--- src/rtl/enc_secded_encoder_32bit.sv ---
// Two-stage pipelined extended-Hamming (32,26) SECDED encoder with valid/ready on both sides.
// Optional error injection on the output stage is enabled by defining ENC_ERR_INJECT_EN.
module enc_secded_encoder_32bit #(
  parameter int CNT_W = 16
) (
  input  logic             clk,
  input  logic             rst_n,
  input  logic             in_valid,
  output logic             in_ready,
  input  logic [25:0]      data_in,
  output logic             out_valid,
  input  logic             out_ready,
  output logic [31:0]      codeword_out,
  output logic [CNT_W-1:0] cw_count
`ifdef ENC_ERR_INJECT_EN
  ,
  input  logic             inj_en,
  input  logic [31:0]      inj_mask
`endif
);

  logic             adv;
  logic             s1_v;
  logic             s2_v;
  logic [25:0]      s1_data;
  logic [4:0]       s1_par;
  logic [31:0]      s1_word;
  logic [31:0]      s2_word;
  logic [31:0]      inj_xor;

  // Data occupies every non-power-of-two position from 3 to 31, ascending.
  function automatic logic [31:0] place_data(input logic [25:0] d);
    return {d[25:11], 1'b0, d[10:4], 1'b0, d[3:1], 1'b0, d[0], 3'b000};
  endfunction

  // Bit j covers every position whose index has bit j set.
  function automatic logic [4:0] hamming_parity(input logic [31:0] w);
    return {^(w & 32'hFFFF_0000), ^(w & 32'hFF00_FF00), ^(w & 32'hF0F0_F0F0),
            ^(w & 32'hCCCC_CCCC), ^(w & 32'hAAAA_AAAA)};
  endfunction

  assign adv          = ~s2_v | out_ready;
  assign in_ready     = adv;
  assign out_valid    = s2_v;
  assign codeword_out = s2_word;

`ifdef ENC_ERR_INJECT_EN
  assign inj_xor = inj_en ? inj_mask : 32'h0;
`else
  assign inj_xor = 32'h0;
`endif

  // NOTE: every variable written in always_comb gets a default first so no latch is inferred.
  always_comb begin
    s1_word     = place_data(s1_data);
    s1_word[1]  = s1_par[0];
    s1_word[2]  = s1_par[1];
    s1_word[4]  = s1_par[2];
    s1_word[8]  = s1_par[3];
    s1_word[16] = s1_par[4];
    s1_word[0]  = ^s1_word[31:1];
  end

  // NOTE: sequential state uses non-blocking assignments so all flops update together.
  always_ff @(posedge clk or negedge rst_n) begin
    if (!rst_n) begin
      s1_v    <= 1'b0;
      s2_v    <= 1'b0;
      s1_data <= '0;
      s1_par  <= '0;
      s2_word <= '0;
    end else if (adv) begin
      s1_v <= in_valid;
      s2_v <= s1_v;
      if (in_valid) begin
        s1_data <= data_in;
        s1_par  <= hamming_parity(place_data(data_in));
      end
      // Only real words reach the output register so it holds its last value while idle.
      if (s1_v) s2_word <= s1_word ^ inj_xor;
    end
  end

  always_ff @(posedge clk or negedge rst_n) begin
    if (!rst_n)                     cw_count <= '0;
    else if (out_valid & out_ready) cw_count <= cw_count + CNT_W'(1);
  end

endmodule

--- config.mk ---
export PLATFORM = ihp-sg13g2
export DESIGN_NAME = enc_secded_encoder_32bit
export DESIGN_NICKNAME = d
export VERILOG_FILES = /design/src/rtl/enc_secded_encoder_32bit.sv
export SDC_FILE = /design/constraint.sdc
export NUM_CORES = 1
export LEC_CHECK = 0
export BUFFER_PORTS_ARGS = -buffer_cell sg13g2_buf_4
export CELL_PAD_IN_SITES_DETAIL_PLACEMENT = 1
export CELL_PAD_IN_SITES_GLOBAL_PLACEMENT = 1
export CORE_MARGIN = 24
export CORE_UTILIZATION = 46
export DETAILED_ROUTE_END_ITERATION = 8
export PLACE_DENSITY = 0.8
export SLEW_MARGIN = 10
export SYNTH_ARGS = -nofsm -noshare
export SYNTH_HDL_FRONTEND = slang
export SYNTH_SLANG_ARGS = --single-unit
--- constraint.sdc ---
create_clock -name clk -period 1.9 [get_ports clk]
set_clock_uncertainty 0.05 [all_clocks]
set_input_delay 0.19 -clock clk [delete_from_list [all_inputs] [get_ports clk]]
set_output_delay 0.19 -clock clk [all_outputs]
set_load 0.01 [all_outputs]
==> metrics, run 1 <==
maximum number of pins on one net before global-route repair 17; max-slew violations 0; largest area contributor in the netlist dfrbpq_1; final setup violation count 0; Core Box Area 14120 um^2; Primary FF master, synth dfrbpq_1; Mapped Area 6724 um^2; fin util 63.10%; Avg Synthesized Cell Area 24.45 um^2; critical path's slowest cell nand4_1; Crit Path Max Fanout 5; synthesis-to-finish area growth 32.49%; LEAKAGE 367.0 nW; Overflow after GRT 0; worst reg2reg path depth 6; Tmin final 1.668 ns; non-filler cells, final 426; DR vias 2385; critical path class flop to flop; final hold vios 0; Nets 443; register bit total from synthesis 81; CTS tree done; count of antenna-violating nets left after detailed routing 0; Critical Path RT 2.07 ns; Sink Count 81; H-tree Lvls 4; final period utilization 87.79%; fin area 8909 um^2; Root Driver buf_4; yosys warns 1; Bufs on Longest Clock Path 2; Mapped Cells 275; Pwr per Cell Area 649.7 nW/um^2; Critical path origin out_valid$_DFFE_PN0P_; number of diodes 0; drc violations 0; Die Area 28530 um^2; setup TNS 0 ns; Metal3 usage in global routing 10.21%; I/O Buffers 79; Starting Density 47.63%; die height 168.9 um; Worst setup EP type flop; die width 168.9 um; Metal2 GRT Util 14.39%; crit path DAT 1.84 ns; share of the yosys chip area belonging to registers 59.01%; placed cell areas 8027 um^2; Yosys top cell area share 59.01%; number of buffers created by CTS 17; crit path capture cw_count[15]$_DFFE_PN0P_; first-pass GRT wire length 18900 um; worst path cell trace nand4_1 > nor3_2 > and4_2 > and4_2 > nand4_1 > xnor2_1; actual slew at the worst max-slew pin 0.3152 ns; Metal4 Usage GRT 0%; max-fanout violation count 1; gr busiest metal Metal2; total global-route track usage 6.040%; WL/cell 30.50 um; Placed Cells incl. Taps 369; startpoint types flop; Area contributors post-synth dfrbpq_1 59%, xnor2_1 17%, mux2_1 15%; Setup Fix Bufs, Post-CTS 0; syn nets 305; maximum vdd drop 7012 uV; First-pass DRT Iterations 4; tap cells 0; status complete, but fails checks; final wirelength 12990 um; RSZ-0062 raised after global routing no; vias in the first global route 2625; fmax 599.5 MHz; Rows 31; HPWL Detailed 9999 um; Clk Latency, worst-skew pair 0.34 ns; RD Place Congestion 0.5335; Iter 0 DRT Violations 94; total power 0.005788 W; Max-Cap Viols 0; share of layout cells above drive strength 1 24.18%; Hold Crit Class primary input to flop; Synth cell types 14; reg-to-reg critical path endpoint cw_count[15]$_DFFE_PN0P_; Slew headroom 87.43%; Fill cells 779; Worst path max stage delay 0.32 ns; Ports 80; via density per instance 5.599; Worst R2R Start out_valid$_DFFE_PN0P_; failing checks fanout limit; Clock transition at path regs 0.03 ns; initial antenna violation count 0; FF-to-FF setup slack 0.23 ns
[power breakdown]
group	switching, W	internal [W]	total, W
Clock	0.000453	0.000658	0.00111
Combinational	0.000598	0.000916	0.00151
Sequential	0.000230	0.00293	0.00316
Total	0.00128	0.00451	0.00579
[timing repair]
action / CTS / global route
hold buffers: 7 / 18
resized for setup: 0 / 0
endpoints found under the hold margin: 7 / 18
[how the worst min path moves through the flow]
stage | cells past startpoint | slack [ns] | start | to
after floorplan | 2 | 0.22 | s1_v$_DFFE_PN0P_ | out_valid$_DFFE_PN0P_
after global routing | 1 | 0.006 | rst_n | codeword_out[11]$_DFFE_PN0P_
after global placement | 2 | 0.23 | codeword_out[0]$_DFFE_PN0P_ | codeword_out[0]$_DFFE_PN0P_
after detailed placement | 2 | 0.23 | codeword_out[0]$_DFFE_PN0P_ | codeword_out[0]$_DFFE_PN0P_
final | 2 | 0.02 | data_in[25] | s1_data[25]$_DFFE_PN0P_
after CTS | 2 | 0.00002 | data_in[6] | s1_data[6]$_DFFE_PN0P_
[placed cells by master (no fill, tap or decap)]
cell / Yosys / final
and4_2: 2 / 2
o21ai_1: 7 / 7
nand3_1: 4 / 4
xnor2_1: 78 / 78
buf_1: 7 / 18
nand2_1: 16 / 16
buf_8: 0 / 18
dlygate4sd3_1: 0 / 25
nor2_1: 2 / 2
inv_1: 2 / 17
xor2_1: 15 / 15
dfrbpq_1: 81 / 81
nand4_1: 2 / 2
nand2b_1: 1 / 1
nor3_2: 1 / 1
mux2_1: 57 / 57
buf_4: 0 / 82
[cell type report]
type                            instances  area (um^2)  share of cell area, %
Clock buffer                           17        391.9                  4.399
Clock inverter                         15        81.65                 0.9165
Inverter                                2        10.89                 0.1222
Multi-Input combinational cell        185         2694                  30.24
Sequential cell                        81         3968                  44.54
Timing Repair Buffer                  126         1762                  19.78
[cells in the mapped netlist, types with 2 or more instances]
cell and instances:
o21ai_1 7, nand3_1 4, buf_1 7, dfrbpq_1 81
nand2_1 16, nand4_1 2, mux2_1 57, inv_1 2
xnor2_1 78, nor2_1 2, and4_2 2, xor2_1 15
[stage by stage]
stage                     hold slack [ns]  worst slack, ns
final                             0.01981           0.2319
after global routing             0.005655           0.1066
after CTS                      0.00002492           0.2255
after detailed placement           0.2304           0.2192
after global placement             0.2297           0.2981
after floorplan                    0.2228           0.4138
[critical path: cells and delay by family (launching register included)]
family           cells  cell delay [ns]
XOR/XNOR             1             0.11
flip-flops           1             0.23
AND/OR/NAND/NOR      5             1.17
[registers in the layout, summed over array words and instances (netlist names)]
register / count
s1_data: 26
codeword_out: 32
s1_v: 1
s1_par: 5
cw_count: 16
out_valid: 1
[cells by family after synthesis]
group	count (synthesis)	share of synthesized area, %
AOI/OAI and AO/OA	7	0.9444
xor gates and xnor gates	93	20.08
muxes	57	15.38
DFF	81	59.01
buffers and inverters	9	0.9174
and+or+nand+nor	28	3.670
[per-layer routing]
metal	up-vias	wire length (um)
Metal5	-	0
Metal4	0	102
Metal3	17	5949
Metal2	1092	6940
Metal1	1276	-
Note: power is estimated with default switching activity, not from simulation.
==> run 2, diff against run 1 <==
CORE_ASPECT_RATIO = 1.2   (was unset)
==> run 2 against run 1 <==
  * The run still ends with fanout limit unresolved
  * Non-clock buffer count rose by 3
  * Utilization is 0.50 points lower
  * Via count shrank 1.6%
  * Die area increased by 0.17%
  * Combinational power about the same
  * Critical path depth did not move
  * Clock-buffer cell count did not move
==> metrics, run 2 (synthesized netlist as in run 1, its figures left out) <==
Hold Crit Class primary input to flop; via density per instance 5.469; failing checks fanout limit; HPWL Detailed 9999 um; synthesis-to-finish area growth 31.52%; Starting Density 47.60%; maximum vdd drop 9267 uV; Sink Count 81; critical path class flop to flop; WL/cell 29.87 um; Die Area 28580 um^2; vias in the first global route 2613; I/O Buffers 79; First-pass DRT Iterations 4; Clk Latency, worst-skew pair 0.33 ns; max-fanout violation count 1; reg-to-reg critical path endpoint cw_count[15]$_DFFE_PN0P_; Iter 0 DRT Violations 87; Tmin final 1.600 ns; FF-to-FF setup slack 0.30 ns; placed cell areas 8043 um^2; LEAKAGE 371.3 nW; Max-Cap Viols 0; most frequent cells in the layout 81 x dfrbpq_1, 80 x buf_4, 78 x xnor2_1, 57 x mux2_1, 27 x buf_1; Core Box Area 14130 um^2; area of the multi-input gates 2694 um^2; final period utilization 84.24%; initial antenna violation count 0; number of buffers created by CTS 17; first-pass GRT wire length 18900 um; Register Area 3968 um^2; total global-route track usage 6.045%; max FFs per register 32; fmax 624.8 MHz; max-slew violations 0; Placed Cells incl. Taps 377; setup TNS 0 ns; CTS tree done; Root Driver buf_4; hold path startpoint data_in[22]; die height 180.4 um; crit path DAT 1.76 ns; Hold Crit Endpoint s1_data[22]$_DFFE_PN0P_; DR vias 2346; Crit Path Max Fanout 5; final wirelength 12820 um; number of diodes 0; H-tree Lvls 4; startpoint types flop; count of antenna-violating nets left after detailed routing 0; Setup Fix Bufs, Post-CTS 0; Rows 34; Worst setup EP type flop; Pwr per Cell Area 652.8 nW/um^2; Bufs on Longest Clock Path 2; maximum number of pins on one net before global-route repair 17; tap cells 0; status complete, but fails checks; Slew headroom 90.06%; final hold vios 0; RD Place Congestion 0.5165; total power 0.005773 W; Overflow after GRT 0; share of layout cells above drive strength 1 23.78%; Critical Path RT 2.06 ns; Clock transition at path regs 0.03 ns; Worst R2R Start out_valid$_DFFE_PN0P_; non-filler cells, final 429; Nets 446; final setup violation count 0; worst reg2reg path depth 6; RSZ-0062 raised after global routing no; fin area 8843 um^2; Fill cells 782; most common cell after layout, fill and taps aside dfrbpq_1; die width 158.4 um; drc violations 0; actual slew at the worst max-slew pin 0.2492 ns; Ports 80; hold depth 2
## run 2: cell type report
type | instances | area share [%]
multi-input combinational | 185 | 30.47
sequential | 81 | 44.87
clock inverter | 15 | 0.9233
timing repair buffer | 129 | 19.18
inverter | 2 | 0.1231
clock buffer | 17 | 4.432
## run 2: metal layers
layer   part of all wire (%)  global-route usage, %  routed length (um)
Metal3                    41                  9.207                5229
Metal2                    59                  15.54                7538
Metal4                  0.37                      0                  48
Metal5                     0                      0                   0
## run 2: power breakdown
group	total, W	internal, W	switching, W
logic	0.00149	0.000905	0.000585
registers	0.00317	0.00293	0.000233
clock network	0.00112	0.000658	0.000458
total	0.00577	0.00450	0.00128
## run 2: stage by stage
step | setup WS, ns | utilization, % | hold slack, ns
floorplan | 0.4138 | - | 0.2228
global placement | 0.3109 | 56.94 | 0.2269
detailed placement | 0.2658 | 56.94 | 0.2339
CTS | 0.2853 | 60.63 | 0.002103
global route | 0.1616 | 62.60 | -0.003974
finish | 0.2995 | 62.60 | 0.01182
## run 2: worst max-delay path, stage by stage (launching register included)
cell and delay (ns):
dfrbpq_1 0.23, nand4_1 0.26, nor3_2 0.20, and4_2 0.25, and4_2 0.23, nand4_1 0.15, xnor2_1 0.12
## run 2: worst max-delay path by stage
stage	startpoint	end	slack (ns)	cells after the start
2_1_floorplan	out_valid$_DFFE_PN0P_	cw_count[15]$_DFFE_PN0P_	0.41	6
3_3_place_gp	out_ready	cw_count[15]$_DFFE_PN0P_	0.31	7
3_5_place_dp	out_ready	cw_count[15]$_DFFE_PN0P_	0.27	7
4_1_cts	out_valid$_DFFE_PN0P_	cw_count[15]$_DFFE_PN0P_	0.29	6
5_1_grt	out_valid$_DFFE_PN0P_	cw_count[15]$_DFFE_PN0P_	0.16	6
6_report	out_valid$_DFFE_PN0P_	cw_count[15]$_DFFE_PN0P_	0.30	6
## run 2: what timing repair did
action | 4_1_cts | 5_1_grt
endpoints found under the hold margin | 3 | 17
resized for setup | 0 | 0
hold buffers | 3 | 17
==> run 3, diff against run 2 <==
ABC_AREA = 1   (was unset)
PLACE_DENSITY = 0.81   (was 0.8)
clock period = 1.59 ns   (was 1.9 ns; I/O delays follow)
==> run 3 against run 2 <==
  * The run still ends with fanout limit unresolved
  * First-iteration DRC count is 21% higher
  * Clock-buffer cell count stayed put
  * Clock power is 21% higher
  * Flip-flop and latch count stayed put
  * Die area is 1.4% higher
  * Sequential share of layout area is 1.3 points lower
  * Global-route usage is 0.31 points higher
  * Register-to-register slack worse by 0.16 ns
  * Final cell count is 7.9% higher
  * Routed wire length is 0.51% higher
  * Hold slack better by 0.085 ns
  * Largest cell class unchanged
==> metrics, run 3 <==
Starting Density 47.88%; failing checks fanout limit; syn nets 331; final period utilization 91.13%; Slew headroom 89.69%; Rows 34; die width 159.4 um; Crit Path Max Fanout 6; Root Driver buf_4; Iter 0 DRT Violations 105; yosys warns 1; initial antenna violation count 0; area of the multi-input gates 2731 um^2; maximum vdd drop 7418 uV; Clk Latency, worst-skew pair 0.34 ns; Mapped Area 6853 um^2; first-pass GRT wire length 20480 um; most frequent cells in the layout 82 x buf_4, 81 x dfrbpq_1, 77 x xnor2_1, 53 x mux2_1; final hold vios 0; number of diodes 0; Tmin final 1.449 ns; WL/cell 27.82 um; final setup violation count 0; startpoint types flop; Yosys top cell area share 57.90%; DR vias 2568; max-fanout violation count 1; LEAKAGE 362.1 nW; Ports 80; final worst setup slack 0.1410 ns; Area contributors post-synth dfrbpq_1 58%, xnor2_1 16%, mux2_1 14%; RD Place Congestion 0.5355; status complete, but fails checks; most common cell after layout, fill and taps aside buf_4; fmax 690.2 MHz; Bufs on Longest Clock Path 2; critical path class flop to flop; HPWL Detailed 10110 um; share of the yosys chip area belonging to registers 57.90%; Mapped Cells 301; actual slew at the worst max-slew pin 0.2584 ns; Worst path max stage delay 0.25 ns; maximum number of pins on one net before global-route repair 17; max FFs per register 32; CP dominant cell by count nor3_2; largest area contributor in the netlist dfrbpq_1; Commonest cells post-synth 81 x dfrbpq_1, 77 x xnor2_1, 53 x mux2_1, 17 x nand2_1, 13 x inv_1; Pwr per Cell Area 760.0 nW/um^2; Critical Path RT 1.76 ns; total global-route track usage 6.358%; count leader, synth dfrbpq_1; crit path DAT 1.62 ns; Overflow after GRT 0; Hold Worst Slack 0.09684 ns; number of buffers created by CTS 17; drc violations 0; max-slew violations 0; I/O Buffers 79; vias in the first global route 2933; setup TNS 0 ns; hold depth 3; RSZ-0062 raised after global routing no; count of antenna-violating nets left after detailed routing 0; Nets 480; Hold Crit Class primary input to flop; register bit total from synthesis 81; Max-Cap Viols 0; dpl ws 0.1637 ns; share of layout cells above drive strength 1 23.33%; Clock transition at path regs 0.04 ns; synthesis-to-finish area growth 32.88%; Sink Count 81; critical path's slowest cell dfrbpq_1; tap cells 0; First-pass DRT Iterations 4; die height 181.7 um; via density per instance 5.546; Placed Cells incl. Taps 403; Resized Gates After CTS 0; Die Area 28970 um^2; worst path cell trace nand2_2 > nor3_2 > nand4_1 > nor3_2 > nand3_1 > nor3_2 > nand3_1 > xnor2_1; CTS tree done; Register Area 3968 um^2; Avg Synthesized Cell Area 22.77 um^2; total power 0.006921 W; Synth cell types 19; worst reg2reg path depth 8; Primary FF master, synth dfrbpq_1; Fill cells 814; H-tree Lvls 4; Worst setup EP type flop; Core Box Area 14310 um^2; final wirelength 12880 um; non-filler cells, final 463
run 3: cell families after synthesis:
kind of cell | share of synthesized area, %
buf+inv | 2.250
flops | 57.90
compound gates | 2.118
simple gates | 5.269
mux | 14.03
xor+xnor | 18.43
run 3: final timing paths:
check | slack (ns) | startpoint | end
min | 0.1 | in_valid | s1_par[3]$_DFFE_PN0P_
max in group asynchronous | 1.02 | rst_n | codeword_out[8]$_DFFE_PN0P_
max | 0.14 | cw_count[0]$_DFFE_PN0P_ | cw_count[15]$_DFFE_PN0P_
min in group asynchronous | 0.14 | rst_n | codeword_out[19]$_DFFE_PN0P_
max reg2reg | 0.14 | cw_count[0]$_DFFE_PN0P_ | cw_count[15]$_DFFE_PN0P_
min reg2reg | 0.24 | cw_count[15]$_DFFE_PN0P_ | cw_count[15]$_DFFE_PN0P_
run 3: worst max-delay path, delay by kind of cell (launching register included):
family,cells,cell delay [ns]
flip-flops,1,0.25
XOR/XNOR,1,0.11
AND/OR/NAND/NOR,7,0.92
run 3: power by group:
group / switching [W] / internal [W]
registers: 0.000276 / 0.00348
logic: 0.000735 / 0.00108
clock network: 0.000559 / 0.000787
total: 0.00157 / 0.00535
run 3: through the flow:
step / util, % / instance area (um^2)
finish: 63.63 / 9106
global route: 63.63 / 9106
CTS: 63.58 / 9099
detailed placement: 57.19 / 8185
global placement: 57.19 / 8185
floorplan: - / 6853
run 3: area by class of cell:
cell class / count / share of cell area, %
Timing Repair Buffer: 138 / 20.18
Inverter: 16 / 1.056
Multi-Input combinational cell: 196 / 29.99
Clock inverter: 15 / 0.8966
Sequential cell: 81 / 43.57
Clock buffer: 17 / 4.304
run 3: repair_timing:
item | in CTS | in global routing
hold buffers | 27 | 0
setup buffers | 0 | 1
hold endpoints to repair | 27 | 0
endpoints found under the setup margin | 0 | 1
run 3: routing by layer:
layer	global-route usage, %	routed length, um
Metal4	0	25
Metal2	16.65	7334
Metal5	0	0
Metal3	9.595	5522
